--- src/rtl/multi_pattern_detector_pkg.sv ---
// Shared defaults and helpers for the multi-lane serial pattern detector.
// Counter helper works on up to SAT_W-bit counters.
package multi_pattern_detector_pkg;

  localparam int DEF_PAT_LEN = 3;
  localparam int DEF_NUM_PAT = 2;
  localparam int DEF_CNT_W   = 8;
  localparam int SAT_W       = 32;

  // Lane 0 = 111, lane 1 = 001
  localparam logic [DEF_NUM_PAT*DEF_PAT_LEN-1:0] DEF_RESET_PATTERNS = 6'b001_111;

  // Increment value, holding at the all-ones value of a width-bit counter.
  function automatic logic [SAT_W-1:0] sat_inc(input logic [SAT_W-1:0] value,
                                               input int unsigned      width);
    logic [63:0] limit;
    limit = (64'd1 << width) - 64'd1;
    if (64'(value) >= limit) return value;
    return value + SAT_W'(1);
  endfunction

endpackage

--- src/rtl/pattern_match_lane.sv ---
// One detector lane: pattern register, comparator, sticky flag and
// saturating match counter. The hit output is combinational (Mealy).
module pattern_match_lane
  import multi_pattern_detector_pkg::*;
#(
  parameter int                 PAT_LEN       = DEF_PAT_LEN,
  parameter int                 CNT_W         = DEF_CNT_W,
  parameter logic [PAT_LEN-1:0] RESET_PATTERN = '1
) (
  input  logic               clock,
  input  logic               reset_n,
  input  logic [PAT_LEN-1:0] window,
  input  logic               window_ok,
  input  logic               clear,
  input  logic               load,
  input  logic [PAT_LEN-1:0] load_pattern,
  output logic               hit,
  output logic               seen,
  output logic [CNT_W-1:0]   count
);

  logic [PAT_LEN-1:0] pattern_reg, pattern_next;
  logic               seen_reg, seen_next;
  logic [CNT_W-1:0]   count_reg, count_next;

  // Compares against the registered pattern, so a same-cycle load is not seen yet
  assign hit = window_ok && (window == pattern_reg);

  always_comb begin
    pattern_next = load ? load_pattern : pattern_reg;
    seen_next    = seen_reg;
    count_next   = count_reg;
    if (clear) begin
      seen_next  = 1'b0;
      count_next = '0;
    end else if (hit) begin
      seen_next  = 1'b1;
      count_next = CNT_W'(sat_inc(SAT_W'(count_reg), CNT_W));
    end
  end

  always_ff @(posedge clock or negedge reset_n) begin
    if (!reset_n) begin
      pattern_reg <= RESET_PATTERN;
      seen_reg    <= 1'b0;
      count_reg   <= '0;
    end else begin
      pattern_reg <= pattern_next;
      seen_reg    <= seen_next;
      count_reg   <= count_next;
    end
  end

  assign seen  = seen_reg;
  assign count = count_reg;

endmodule

--- src/rtl/multi_pattern_detector.sv ---
// Serial multi-pattern detector: shared bit history and fill tracking,
// with one pattern_match_lane per pattern and a config write decoder.
module multi_pattern_detector
  import multi_pattern_detector_pkg::*;
#(
  parameter int PAT_LEN = DEF_PAT_LEN,
  parameter int NUM_PAT = DEF_NUM_PAT,
  parameter int CNT_W   = DEF_CNT_W,
  parameter logic [NUM_PAT*PAT_LEN-1:0] RESET_PATTERNS =
    (NUM_PAT*PAT_LEN)'(DEF_RESET_PATTERNS),
  localparam int IDX_W = (NUM_PAT > 1) ? $clog2(NUM_PAT) : 1
) (
  input  logic                     clock,
  input  logic                     reset_n,
  input  logic                     i,
  input  logic                     valid_in,
  input  logic                     clear,
  input  logic                     cfg_we,
  input  logic [IDX_W-1:0]         cfg_idx,
  input  logic [PAT_LEN-1:0]       cfg_pattern,
  output logic [NUM_PAT-1:0]       hit,
  output logic [NUM_PAT-1:0]       seen,
  output logic [NUM_PAT*CNT_W-1:0] count
);

  localparam int FILL_W = $clog2(PAT_LEN);

  logic [PAT_LEN-2:0] history_reg, history_next;
  logic [FILL_W-1:0]  fill_reg, fill_next;
  logic [PAT_LEN-1:0] window;
  logic               history_full;
  logic               window_ok;

  // Oldest bit sits in the MSB; the live input bit completes the window
  assign window       = {history_reg, i};
  assign history_full = (fill_reg == FILL_W'(PAT_LEN - 1));
  assign window_ok    = valid_in && history_full;

  always_comb begin
    history_next = history_reg;
    fill_next    = fill_reg;
    if (valid_in) begin
      history_next = window[PAT_LEN-2:0];
      if (!history_full) fill_next = fill_reg + FILL_W'(1);
    end
  end

  always_ff @(posedge clock or negedge reset_n) begin
    if (!reset_n) begin
      history_reg <= '0;
      fill_reg    <= '0;
    end else begin
      history_reg <= history_next;
      fill_reg    <= fill_next;
    end
  end

  generate
    for (genvar gi = 0; gi < NUM_PAT; gi++) begin : g_lane
      logic lane_we;
      // Out-of-range indices match no lane, so such writes are dropped
      assign lane_we = cfg_we && (cfg_idx == IDX_W'(gi));

      pattern_match_lane #(
        .PAT_LEN       (PAT_LEN),
        .CNT_W         (CNT_W),
        .RESET_PATTERN (RESET_PATTERNS[gi*PAT_LEN +: PAT_LEN])
      ) u_lane (
        .clock        (clock),
        .reset_n      (reset_n),
        .window       (window),
        .window_ok    (window_ok),
        .clear        (clear),
        .load         (lane_we),
        .load_pattern (cfg_pattern),
        .hit          (hit[gi]),
        .seen         (seen[gi]),
        .count        (count[gi*CNT_W +: CNT_W])
      );
    end
  endgenerate

endmodule

--- config.mk ---
export PLATFORM = ihp-sg13g2
export DESIGN_NAME = multi_pattern_detector
export DESIGN_NICKNAME = d
export VERILOG_FILES = /design/src/rtl/multi_pattern_detector_pkg.sv /design/src/rtl/pattern_match_lane.sv /design/src/rtl/multi_pattern_detector.sv
export SDC_FILE = /design/constraint.sdc
export NUM_CORES = 1
export LEC_CHECK = 0
export CAP_MARGIN = 20
export CORE_ASPECT_RATIO = 0.6
export CORE_MARGIN = 20
export CORE_UTILIZATION = 24
export CTS_CLUSTER_DIAMETER = 80
export DETAILED_ROUTE_END_ITERATION = 10
export DONT_BUFFER_PORTS = 1
export HOLD_SLACK_MARGIN = 0.02
export PLACE_DENSITY = 0.44
export SLEW_MARGIN = 10
export SYNTH_ARGS = -nofsm -noshare
export SYNTH_HDL_FRONTEND = slang
export SYNTH_SLANG_ARGS = --single-unit
export TNS_END_PERCENT = 1
--- constraint.sdc ---
create_clock -name clock -period 2.21 [get_ports clock]
set_input_delay 0.3315 -clock clock [delete_from_list [all_inputs] [get_ports clock]]
set_output_delay 0.3315 -clock clock [all_outputs]
set_load 0.01 [all_outputs]
==> impl_metrics.json, run 1 <==
{
  "setup_slack_ps": 920,
  "drv_fanout": 0,
  "place_congestion": 0.513,
  "worst-path-buf-inv": 1,
  "fin_area_mm2": 0.00259,
  "syn-num-nets": 155,
  "rr_startpoint": "fill_reg[0]",
  "switchingPower_mw": 0.152,
  "slew_headroom_pct": 88.8,
  "layout_common_cells": "dfrbpq_1, o21ai_1, nor2_1, a21oi_1, inv_1",
  "hold_viol": 0,
  "finalCoreUtilization_pct": 25.7,
  "ctsHtreeMaxLevel": 2,
  "fin_crit_sh_pct": 58.4,
  "yosysSeqAreaShare_pct": 53.3,
  "ctsHoldBuffers": 0,
  "worstMarginPinSlew_ps": 281,
  "crit_family": "simple AND/OR/NAND/NOR gates",
  "num_rows": 20,
  "rsz0062_at_grt": "no",
  "internal-power_mw": 0.853,
  "antenna_found_initial": 0,
  "slew_violations": 0,
  "power_frac_comb_pct": 6.0,
  "pre_cts_ws_ps": 882,
  "drt-initial-drc-count": 45,
  "placed_cell_area_mm2": 0.00252,
  "syn-instance-count": 145,
  "crit_chain": "nand3b_1 -> or4_2 -> inv_1",
  "worstPathRequired_ps": 1880,
  "maxCapViolCount": 0,
  "largest_register_ffs": 16,
  "synth_seq_cells": 28,
  "period_needed_ps": 1290,
  "cts.repair.resized": 0,
  "cts_root_buf": "buf_4",
  "multi_input_area_mm2": 0.00108,
  "drt-total-wl_um": 4700,
  "final_nets": 157,
  "worstSetupPathType": "reg2out",
  "tritoncts": "done",
  "antenna_left": 0,
  "arrival_ps": 960,
  "portBuffers": 0,
  "reg2reg_depth": 5,
  "drive_above_1_share_pct": 4.83,
  "antenna_cells": 0,
  "worstSetupEndpoint": "hit[1]",
  "max_stage_delay_ps": 270,
  "start_util_pct": 25.5,
  "fmax_mhz": 775,
  "status": "completed",
  "via_count": 1012,
  "place_inst": 140,
  "clock_latency_ps": 190,
  "grt_pass1_vias": 1002,
  "pwr-share-seq_pct": 75.4,
  "numClockSinks": 28,
  "instances_no_fill": 145,
  "die_h_um": 120,
  "die-area_mm2": 0.0209,
  "hp-class": "in2reg",
  "powerDensity_mw_per_mm2": 388,
  "cellLeakagePower_nw": 478,
  "num_io_pins": 30,
  "cp_slowest_cell": "or4_2",
  "grt_max_degree": 29,
  "first_pass_iters": 4,
  "end_kind": "output port",
  "min_from": "clear",
  "crit_cells": 3,
  "grt_pass1_wl_um": 6980,
  "setup_tns_ps": 0,
  "worst_setup_path_start_kind": "flop",
  "globalRouteTotalUtil_pct": 3.07,
  "syn_avg_cell_area_um2": 17.8,
  "hpwl_um": 3560,
  "drt-wirelength-per-cell_um": 32.4,
  "yosysUniqueCellTypes": 27,
  "clkTransAtPathRegs_ps": 50,
  "grt.overflow.total": 0,
  "synth_warnings": 1,
  "cts_buffer_depth": 2,
  "area_growth_pct": 0.705,
  "taps": 0,
  "drc": 0,
  "n_fill_cell": 683,
  "ir_worst_vdd_v": 0.00311,
  "r2r_slack_ps": 990,
  "reg2reg_to": "g_lane[0].u_lane.count[4]",
  "cts_setup_buffers": 0,
  "clockPowerShare_pct": 18.6,
  "final_common_cell": "dfrbpq_1",
  "core_mm2": 0.0101,
  "numCtsBuffers": 5,
  "power_switching_share_pct": 15.2,
  "setup_violations": 0,
  "chipWidth_um": 174,
  "avgViaCountPerCell": 6.98,
  "regArea_mm2": 0.00137,
  "crit_fanout": 5,
  "syn-cell-area_mm2": 0.00257,
  "critPathLaunch": "fill_reg[0]",
  "worst_clock_skew_ps": 2.10
}
[logic make-up after synthesis]
family	after synthesis	share of synthesized area (%)
multiplexers	7	4.93
buffers and inverters	17	4.86
AO/OA/AOI/OAI	26	9.37
XOR/XNOR	7	3.95
flip-flops	28	53.3
AND/OR/NAND/NOR	60	23.6
[final cells by class]
type                    instances  share of cell area (%)
flip-flops and latches         28                    52.9
multi-input cells             100                    41.6
clock buffers                   5                    2.80
inverters                       9                    1.89
repair buffers                  3                   0.840
[synth_stat cells]
| cell | instances | share of area, % |
|---|---|---|
| or4_2 | 1 | 0.63 |
| nand2b_1 | 3 | 1.1 |
| nand3_1 | 2 | 0.70 |
| nand4_1 | 6 | 2.5 |
| xor2_1 | 2 | 1.1 |
| or2_1 | 2 | 0.70 |
| o21ai_1 | 14 | 4.9 |
| nor2_1 | 11 | 3.1 |
| and2_1 | 4 | 1.4 |
| mux2_1 | 7 | 4.9 |
| nor4_2 | 1 | 0.85 |
| buf_8 | 1 | 0.92 |
| dfrbpq_1 | 28 | 53 |
| buf_1 | 6 | 1.7 |
| nor4_1 | 1 | 0.42 |
| inv_1 | 9 | 1.9 |
| a221oi_1 | 1 | 0.56 |
| or3_1 | 4 | 2.0 |
| xnor2_1 | 5 | 2.8 |
| nand3b_1 | 2 | 0.99 |
| and4_1 | 5 | 2.8 |
| buf_2 | 1 | 0.35 |
| nand2_1 | 7 | 2.0 |
| a21oi_1 | 11 | 3.9 |
| nor3_1 | 5 | 1.8 |
| and3_1 | 4 | 2.0 |
| nor2b_1 | 2 | 0.70 |
[metrics by stage]
step | total power [mW] | hold WS [ps]
global placement | 0.828 | 288
CTS | 1.02 | 180
floorplan | 0.820 | 268
finish | 1.01 | 188
detailed placement | 0.829 | 289
global route | 1.04 | 167
[routing by layer]
metal / global-route usage [%] / vias up / wire length, um
Metal1: - / 531 / -
Metal2: 6.82 / 471 / 2310
Metal3: 5.60 / 10 / 2360
Metal4: 0 / 0 / 34
Metal5: 0 / - / 0
[worst min path at each step]
stage | to | slack (ps) | cells after the start
6_report | g_lane[0].u_lane.count[7] | 190 | 1
5_1_grt | g_lane[0].u_lane.count[7] | 170 | 1
4_1_cts | g_lane[0].u_lane.count[7] | 180 | 1
3_5_place_dp | g_lane[1].u_lane.pattern_reg[0] | 290 | 2
3_3_place_gp | g_lane[1].u_lane.pattern_reg[0] | 290 | 2
2_1_floorplan | g_lane[1].u_lane.seen | 270 | 2
[power groups by stage]
stage / registers, mW / logic [mW] / clock network, mW
2_1_floorplan: 0.761 / 0.0589 / 0
3_3_place_gp: 0.768 / 0.0598 / 0
3_5_place_dp: 0.767 / 0.0619 / 0
4_1_cts: 0.758 / 0.0613 / 0.200
5_1_grt: 0.761 / 0.0678 / 0.214
6_report: 0.758 / 0.0607 / 0.187
No activity file was read; power rests on OpenSTA's default activity.
==> run 2: changes to the inputs <==
Settings changed: PLACE_DENSITY 0.44 to 0.45.
Clock period 2.21 ns to 1.05 ns, I/O delays scaled along.
==> impl_metrics.json, run 2 (synthesis gave the netlist of run 1 again) <==
{
  "status": "finished, violations left",
  "violations": "negative setup slack",
  "period_needed_ps": 1130,
  "cellLeakagePower_nw": 461,
  "crit_chain": "xnor2_1 -> nor4_2 -> buf_2 -> buf_2",
  "ir_worst_vdd_v": 0.00185,
  "largest_register_ffs": 16,
  "place_congestion": 0.516,
  "end_kind": "output port",
  "finalPower_mw": 2.19,
  "via_count": 1112,
  "area_growth_pct": 12.1,
  "die-area_mm2": 0.0209,
  "cts_root_buf": "buf_4",
  "grt_pass1_wl_um": 8090,
  "num_rows": 20,
  "hold_viol": 0,
  "clockPowerShare_pct": 18.3,
  "numClockSinks": 28,
  "switchingPower_mw": 0.352,
  "num_io_pins": 30,
  "final_common_cell": "dfrbpq_1",
  "powerDensity_mw_per_mm2": 758,
  "final_nets": 187,
  "fin_area_mm2": 0.00289,
  "n_fill_cell": 681,
  "numCtsBuffers": 5,
  "die_h_um": 120,
  "power_frac_comb_pct": 9.2,
  "grt.overflow.total": 0,
  "layout_common_cells": "dfrbpq_1, buf_1, o21ai_1, nor2_1, a21oi_1",
  "r2r_slack_ps": -80,
  "tritoncts": "done",
  "clock_latency_ps": 200,
  "globalRouteTotalUtil_pct": 3.52,
  "worst_clock_skew_ps": 2.83,
  "cp_slowest_cell": "dfrbpq_2",
  "chipWidth_um": 174,
  "setup_violations": 10,
  "crit_cells": 4,
  "worst-path-buf-inv": 2,
  "cts_buffer_depth": 2,
  "worstMarginPinSlew_ps": 258,
  "grt_pass1_vias": 1173,
  "arrival_ps": 970,
  "worstPathRequired_ps": 890,
  "drt-wirelength-per-cell_um": 30.4,
  "slew_headroom_pct": 89.7,
  "core_mm2": 0.0101,
  "antenna_found_initial": 0,
  "pwr-share-seq_pct": 72.5,
  "hp-class": "in2reg",
  "drv_fanout": 0,
  "rsz0062_at_grt": "yes",
  "pre_cts_ws_ps": -129,
  "ctsHtreeMaxLevel": 2,
  "worstSetupPathType": "reg2out",
  "avgViaCountPerCell": 6.35,
  "setup_slack_ps": -79.7,
  "fmax_mhz": 885,
  "placed_cell_area_mm2": 0.00269,
  "antenna_cells": 0,
  "maxCapViolCount": 0,
  "drc": 0,
  "drt-initial-drc-count": 61,
  "rr_startpoint": "history_reg[0]",
  "drive_above_1_share_pct": 10.9,
  "cpMostUsedCell": "buf_2",
  "reg2reg_to": "g_lane[0].u_lane.count[7]",
  "crit_fanout": 4,
  "power_switching_share_pct": 16.1,
  "portBuffers": 0,
  "clkTransAtPathRegs_ps": 50,
  "start_util_pct": 25.5,
  "worstSetupEndpoint": "hit[0]",
  "taps": 0,
  "reg2reg_depth": 6,
  "hpwl_um": 3870,
  "drt-total-wl_um": 5320,
  "first_pass_iters": 4,
  "grt_max_degree": 29,
  "slew_violations": 0,
  "max_stage_delay_ps": 200,
  "internal-power_mw": 1.84,
  "critPathLaunch": "history_reg[0]",
  "crit_family": "buffers and inverters",
  "worst_setup_path_start_kind": "flop",
  "antenna_left": 0,
  "fin_crit_sh_pct": 108,
  "min_from": "cfg_pattern[0]"
}
run 2: cell count changes in the layout (fill, tap and decap cells not counted):
cell / previous run / this run
nor4_2: 1 / 2
nor4_1: 1 / 0
buf_2: 0 / 4
dfrbpq_2: 0 / 3
buf_4: 5 / 6
and3_2: 0 / 1
buf_8: 0 / 1
dfrbpq_1: 28 / 25
buf_1: 3 / 24
dlygate4sd3_1: 0 / 3
inv_1: 9 / 8
inv_2: 0 / 1
and3_1: 4 / 3
run 2: worst register-to-register path: cells and delay by family, from the launching register on:
family	cells	stage delay [ps]
simple gates	2	320
buf+inv	2	230
flops	1	200
xor+xnor	1	130
compound gates	1	120
run 2: worst min path at each step:
stage,to,depth (start not counted),slack (ps)
after floorplan,g_lane[0].u_lane.pattern_reg[0],1,240
after global placement,g_lane[0].u_lane.count[7],1,220
after detailed placement,g_lane[0].u_lane.count[5],1,230
after CTS,g_lane[0].u_lane.pattern_reg[2],1,30
after global routing,g_lane[1].u_lane.pattern_reg[0],1,30
final,g_lane[1].u_lane.pattern_reg[0],1,40
run 2: layout make-up:
type	instances	area, um2	area share, %
clock buffer	5	72.6	2.51
inverter	9	50.8	1.76
multi-input combinational	100	1090	37.7
sequential	28	1380	47.7
timing repair buffer	33	298	10.3
run 2: through the flow:
step                std cells  hold WS, ps  TNS [ps]  utilization, %
floorplan                 145          239         0               -
finish                    175         39.2      -422            28.6
CTS                       175         33.5      -706            28.3
global route              175         27.2     -1290            28.6
global placement          163          220     -46.0            26.7
detailed placement        163          226      -619            26.7
run 2: power groups by stage:
stage / sequential [mW] / clock (mW) / combinational (mW)
6_report: 1.59 / 0.401 / 0.201
5_1_grt: 1.59 / 0.448 / 0.220
4_1_cts: 1.58 / 0.421 / 0.199
3_5_place_dp: 1.60 / 0 / 0.169
3_3_place_gp: 1.60 / 0 / 0.166
2_1_floorplan: 1.60 / 0 / 0.124
run 2: repair_timing:
action / in CTS / in global routing
endpoints found under the setup margin: 12 / 16
gates resized for setup: 6 / 5
hold buffers: 3 / 0
pin swaps: 4 / 3
hold endpoints to repair: 7 / 0
setup buffers: 4 / 0
run 2: layer usage:
| layer | GRT usage (%) | wire length [um] |
|---|---|---|
| Metal2 | 7.62 | 2440 |
| Metal3 | 6.55 | 2800 |
| Metal4 | 0 | 73 |
| Metal5 | 0 | 0 |
==> run 3: changes to the inputs <==
Settings changed: CORE_ASPECT_RATIO 0.6 to 1.4.
==> impl_metrics.json, run 3 (synthesis gave the netlist of run 1 again) <==
{
  "core_mm2": 0.0102,
  "cellLeakagePower_nw": 463,
  "final_common_cell": "buf_1",
  "cp_slowest_cell": "or4_2",
  "slew_violations": 0,
  "status": "finished, violations left",
  "n_fill_cell": 699,
  "regArea_mm2": 0.00137,
  "rr_startpoint": "fill_reg[0]",
  "cts_buffer_depth": 2,
  "num_io_pins": 30,
  "taps": 0,
  "num_rows": 31,
  "clkTransAtPathRegs_ps": 50,
  "arrival_ps": 1210,
  "hpwl_um": 3660,
  "max_stage_delay_ps": 300,
  "min_from": "clear",
  "antenna_left": 0,
  "pre_cts_ws_ps": -50.4,
  "largest_register_ffs": 16,
  "grt_max_degree": 29,
  "tritoncts": "done",
  "first_pass_iters": 4,
  "via_count": 1145,
  "violations": "negative setup slack",
  "grt_pass1_vias": 1161,
  "worst_setup_path_start_kind": "flop",
  "drc": 0,
  "area_growth_pct": 16.0,
  "drt-wirelength-per-cell_um": 28.1,
  "place_inst": 168,
  "ir_worst_vdd_v": 0.00740,
  "ctsHtreeMaxLevel": 2,
  "die_h_um": 163,
  "cpMostUsedCell": "buf_8",
  "drt-total-wl_um": 5090,
  "grt.overflow.total": 0,
  "worstPathRequired_ps": 1120,
  "critPathLaunch": "fill_reg[0]",
  "instances_no_fill": 181,
  "numClockSinks": 28,
  "numCtsBuffers": 5,
  "setup_slack_ps": -83.7,
  "maxCapViolCount": 0,
  "fin_crit_sh_pct": 108,
  "chipWidth_um": 128,
  "antenna_found_initial": 0,
  "place_congestion": 0.507,
  "hp-class": "in2reg",
  "worstSetupPathType": "reg2reg",
  "antenna_cells": 0,
  "rsz0062_at_grt": "yes",
  "die-area_mm2": 0.0207,
  "finalPower_mw": 2.18,
  "portBuffers": 0,
  "fin_area_mm2": 0.00299,
  "start_util_pct": 25.2,
  "fmax_mhz": 882,
  "crit_chain": "nand3b_1 -> or4_2 -> buf_8 -> buf_8 -> or3_1 -> a21oi_2",
  "period_needed_ps": 1130,
  "hold_viol": 0,
  "avgViaCountPerCell": 6.33,
  "cts_root_buf": "buf_4",
  "final_nets": 193,
  "worst_clock_skew_ps": 3.90,
  "placed_cell_area_mm2": 0.00273,
  "clock_latency_ps": 190,
  "worstMarginPinSlew_ps": 211,
  "crit_fanout": 8,
  "multi_input_area_mm2": 0.00111,
  "powerDensity_mw_per_mm2": 728,
  "drt-initial-drc-count": 42,
  "hold_ws_ps": 13.1,
  "drive_above_1_share_pct": 11.6,
  "worst-path-buf-inv": 2,
  "grt_pass1_wl_um": 7680,
  "slew_headroom_pct": 91.6,
  "end_kind": "flop",
  "setup_violations": 11,
  "layout_common_cells": "buf_1, dfrbpq_1, o21ai_1, nor2_1, a21oi_1",
  "drv_fanout": 0,
  "crit_family": "simple AND/OR/NAND/NOR gates",
  "globalRouteTotalUtil_pct": 3.43
}
run 3: metal layers:
layer	share of wire [%]	vias up	track usage [%]	wire [um]
Metal1	-	603	-	-
Metal2	55	529	8.52	2810
Metal3	44	13	5.52	2240
Metal4	0.77	0	0	39
Metal5	0	-	0	0
run 3: cell type report:
cell class                 count  share of cell area, %
sequential                    28                   45.9
multi-input combinational    100                   37.3
timing repair buffer          39                   12.5
inverter                       9                   1.82
clock buffer                   5                   2.43
run 3: path summary, 6_finish.rpt:
kind | endpoint | slack, ps | depth (start not counted)
min reg2reg | g_lane[1].u_lane.pattern_reg[0] | 300 | 2
min in group asynchronous | fill_reg[1] | 60 | 0
max in group asynchronous | g_lane[0].u_lane.count[0] | 960 | 0
max | g_lane[1].u_lane.count[3] | -80 | 6
max reg2reg | g_lane[1].u_lane.count[3] | -80 | 6
min | g_lane[1].u_lane.count[0] | 10 | 1
run 3: timing repair:
item,4_1_cts,5_1_grt
setup buffers,5,1
pin swaps,5,2
hold endpoints to repair,2,4
endpoints found under the setup margin,12,17
resized for setup,12,3
hold buffers,1,1
run 3: report_power, final:
part | total (mW) | internal, mW | switching, mW
clock | 0.388 | 0.176 | 0.211
sequential | 1.58 | 1.55 | 0.0374
combinational | 0.204 | 0.118 | 0.0859
total | 2.18 | 1.84 | 0.334
run 3: metrics by stage:
stage	util (%)	setup TNS [ps]
detailed placement	26.7	-119
global route	29.2	-1330
global placement	26.7	0
floorplan	-	0
CTS	28.7	-721
finish	29.2	-470
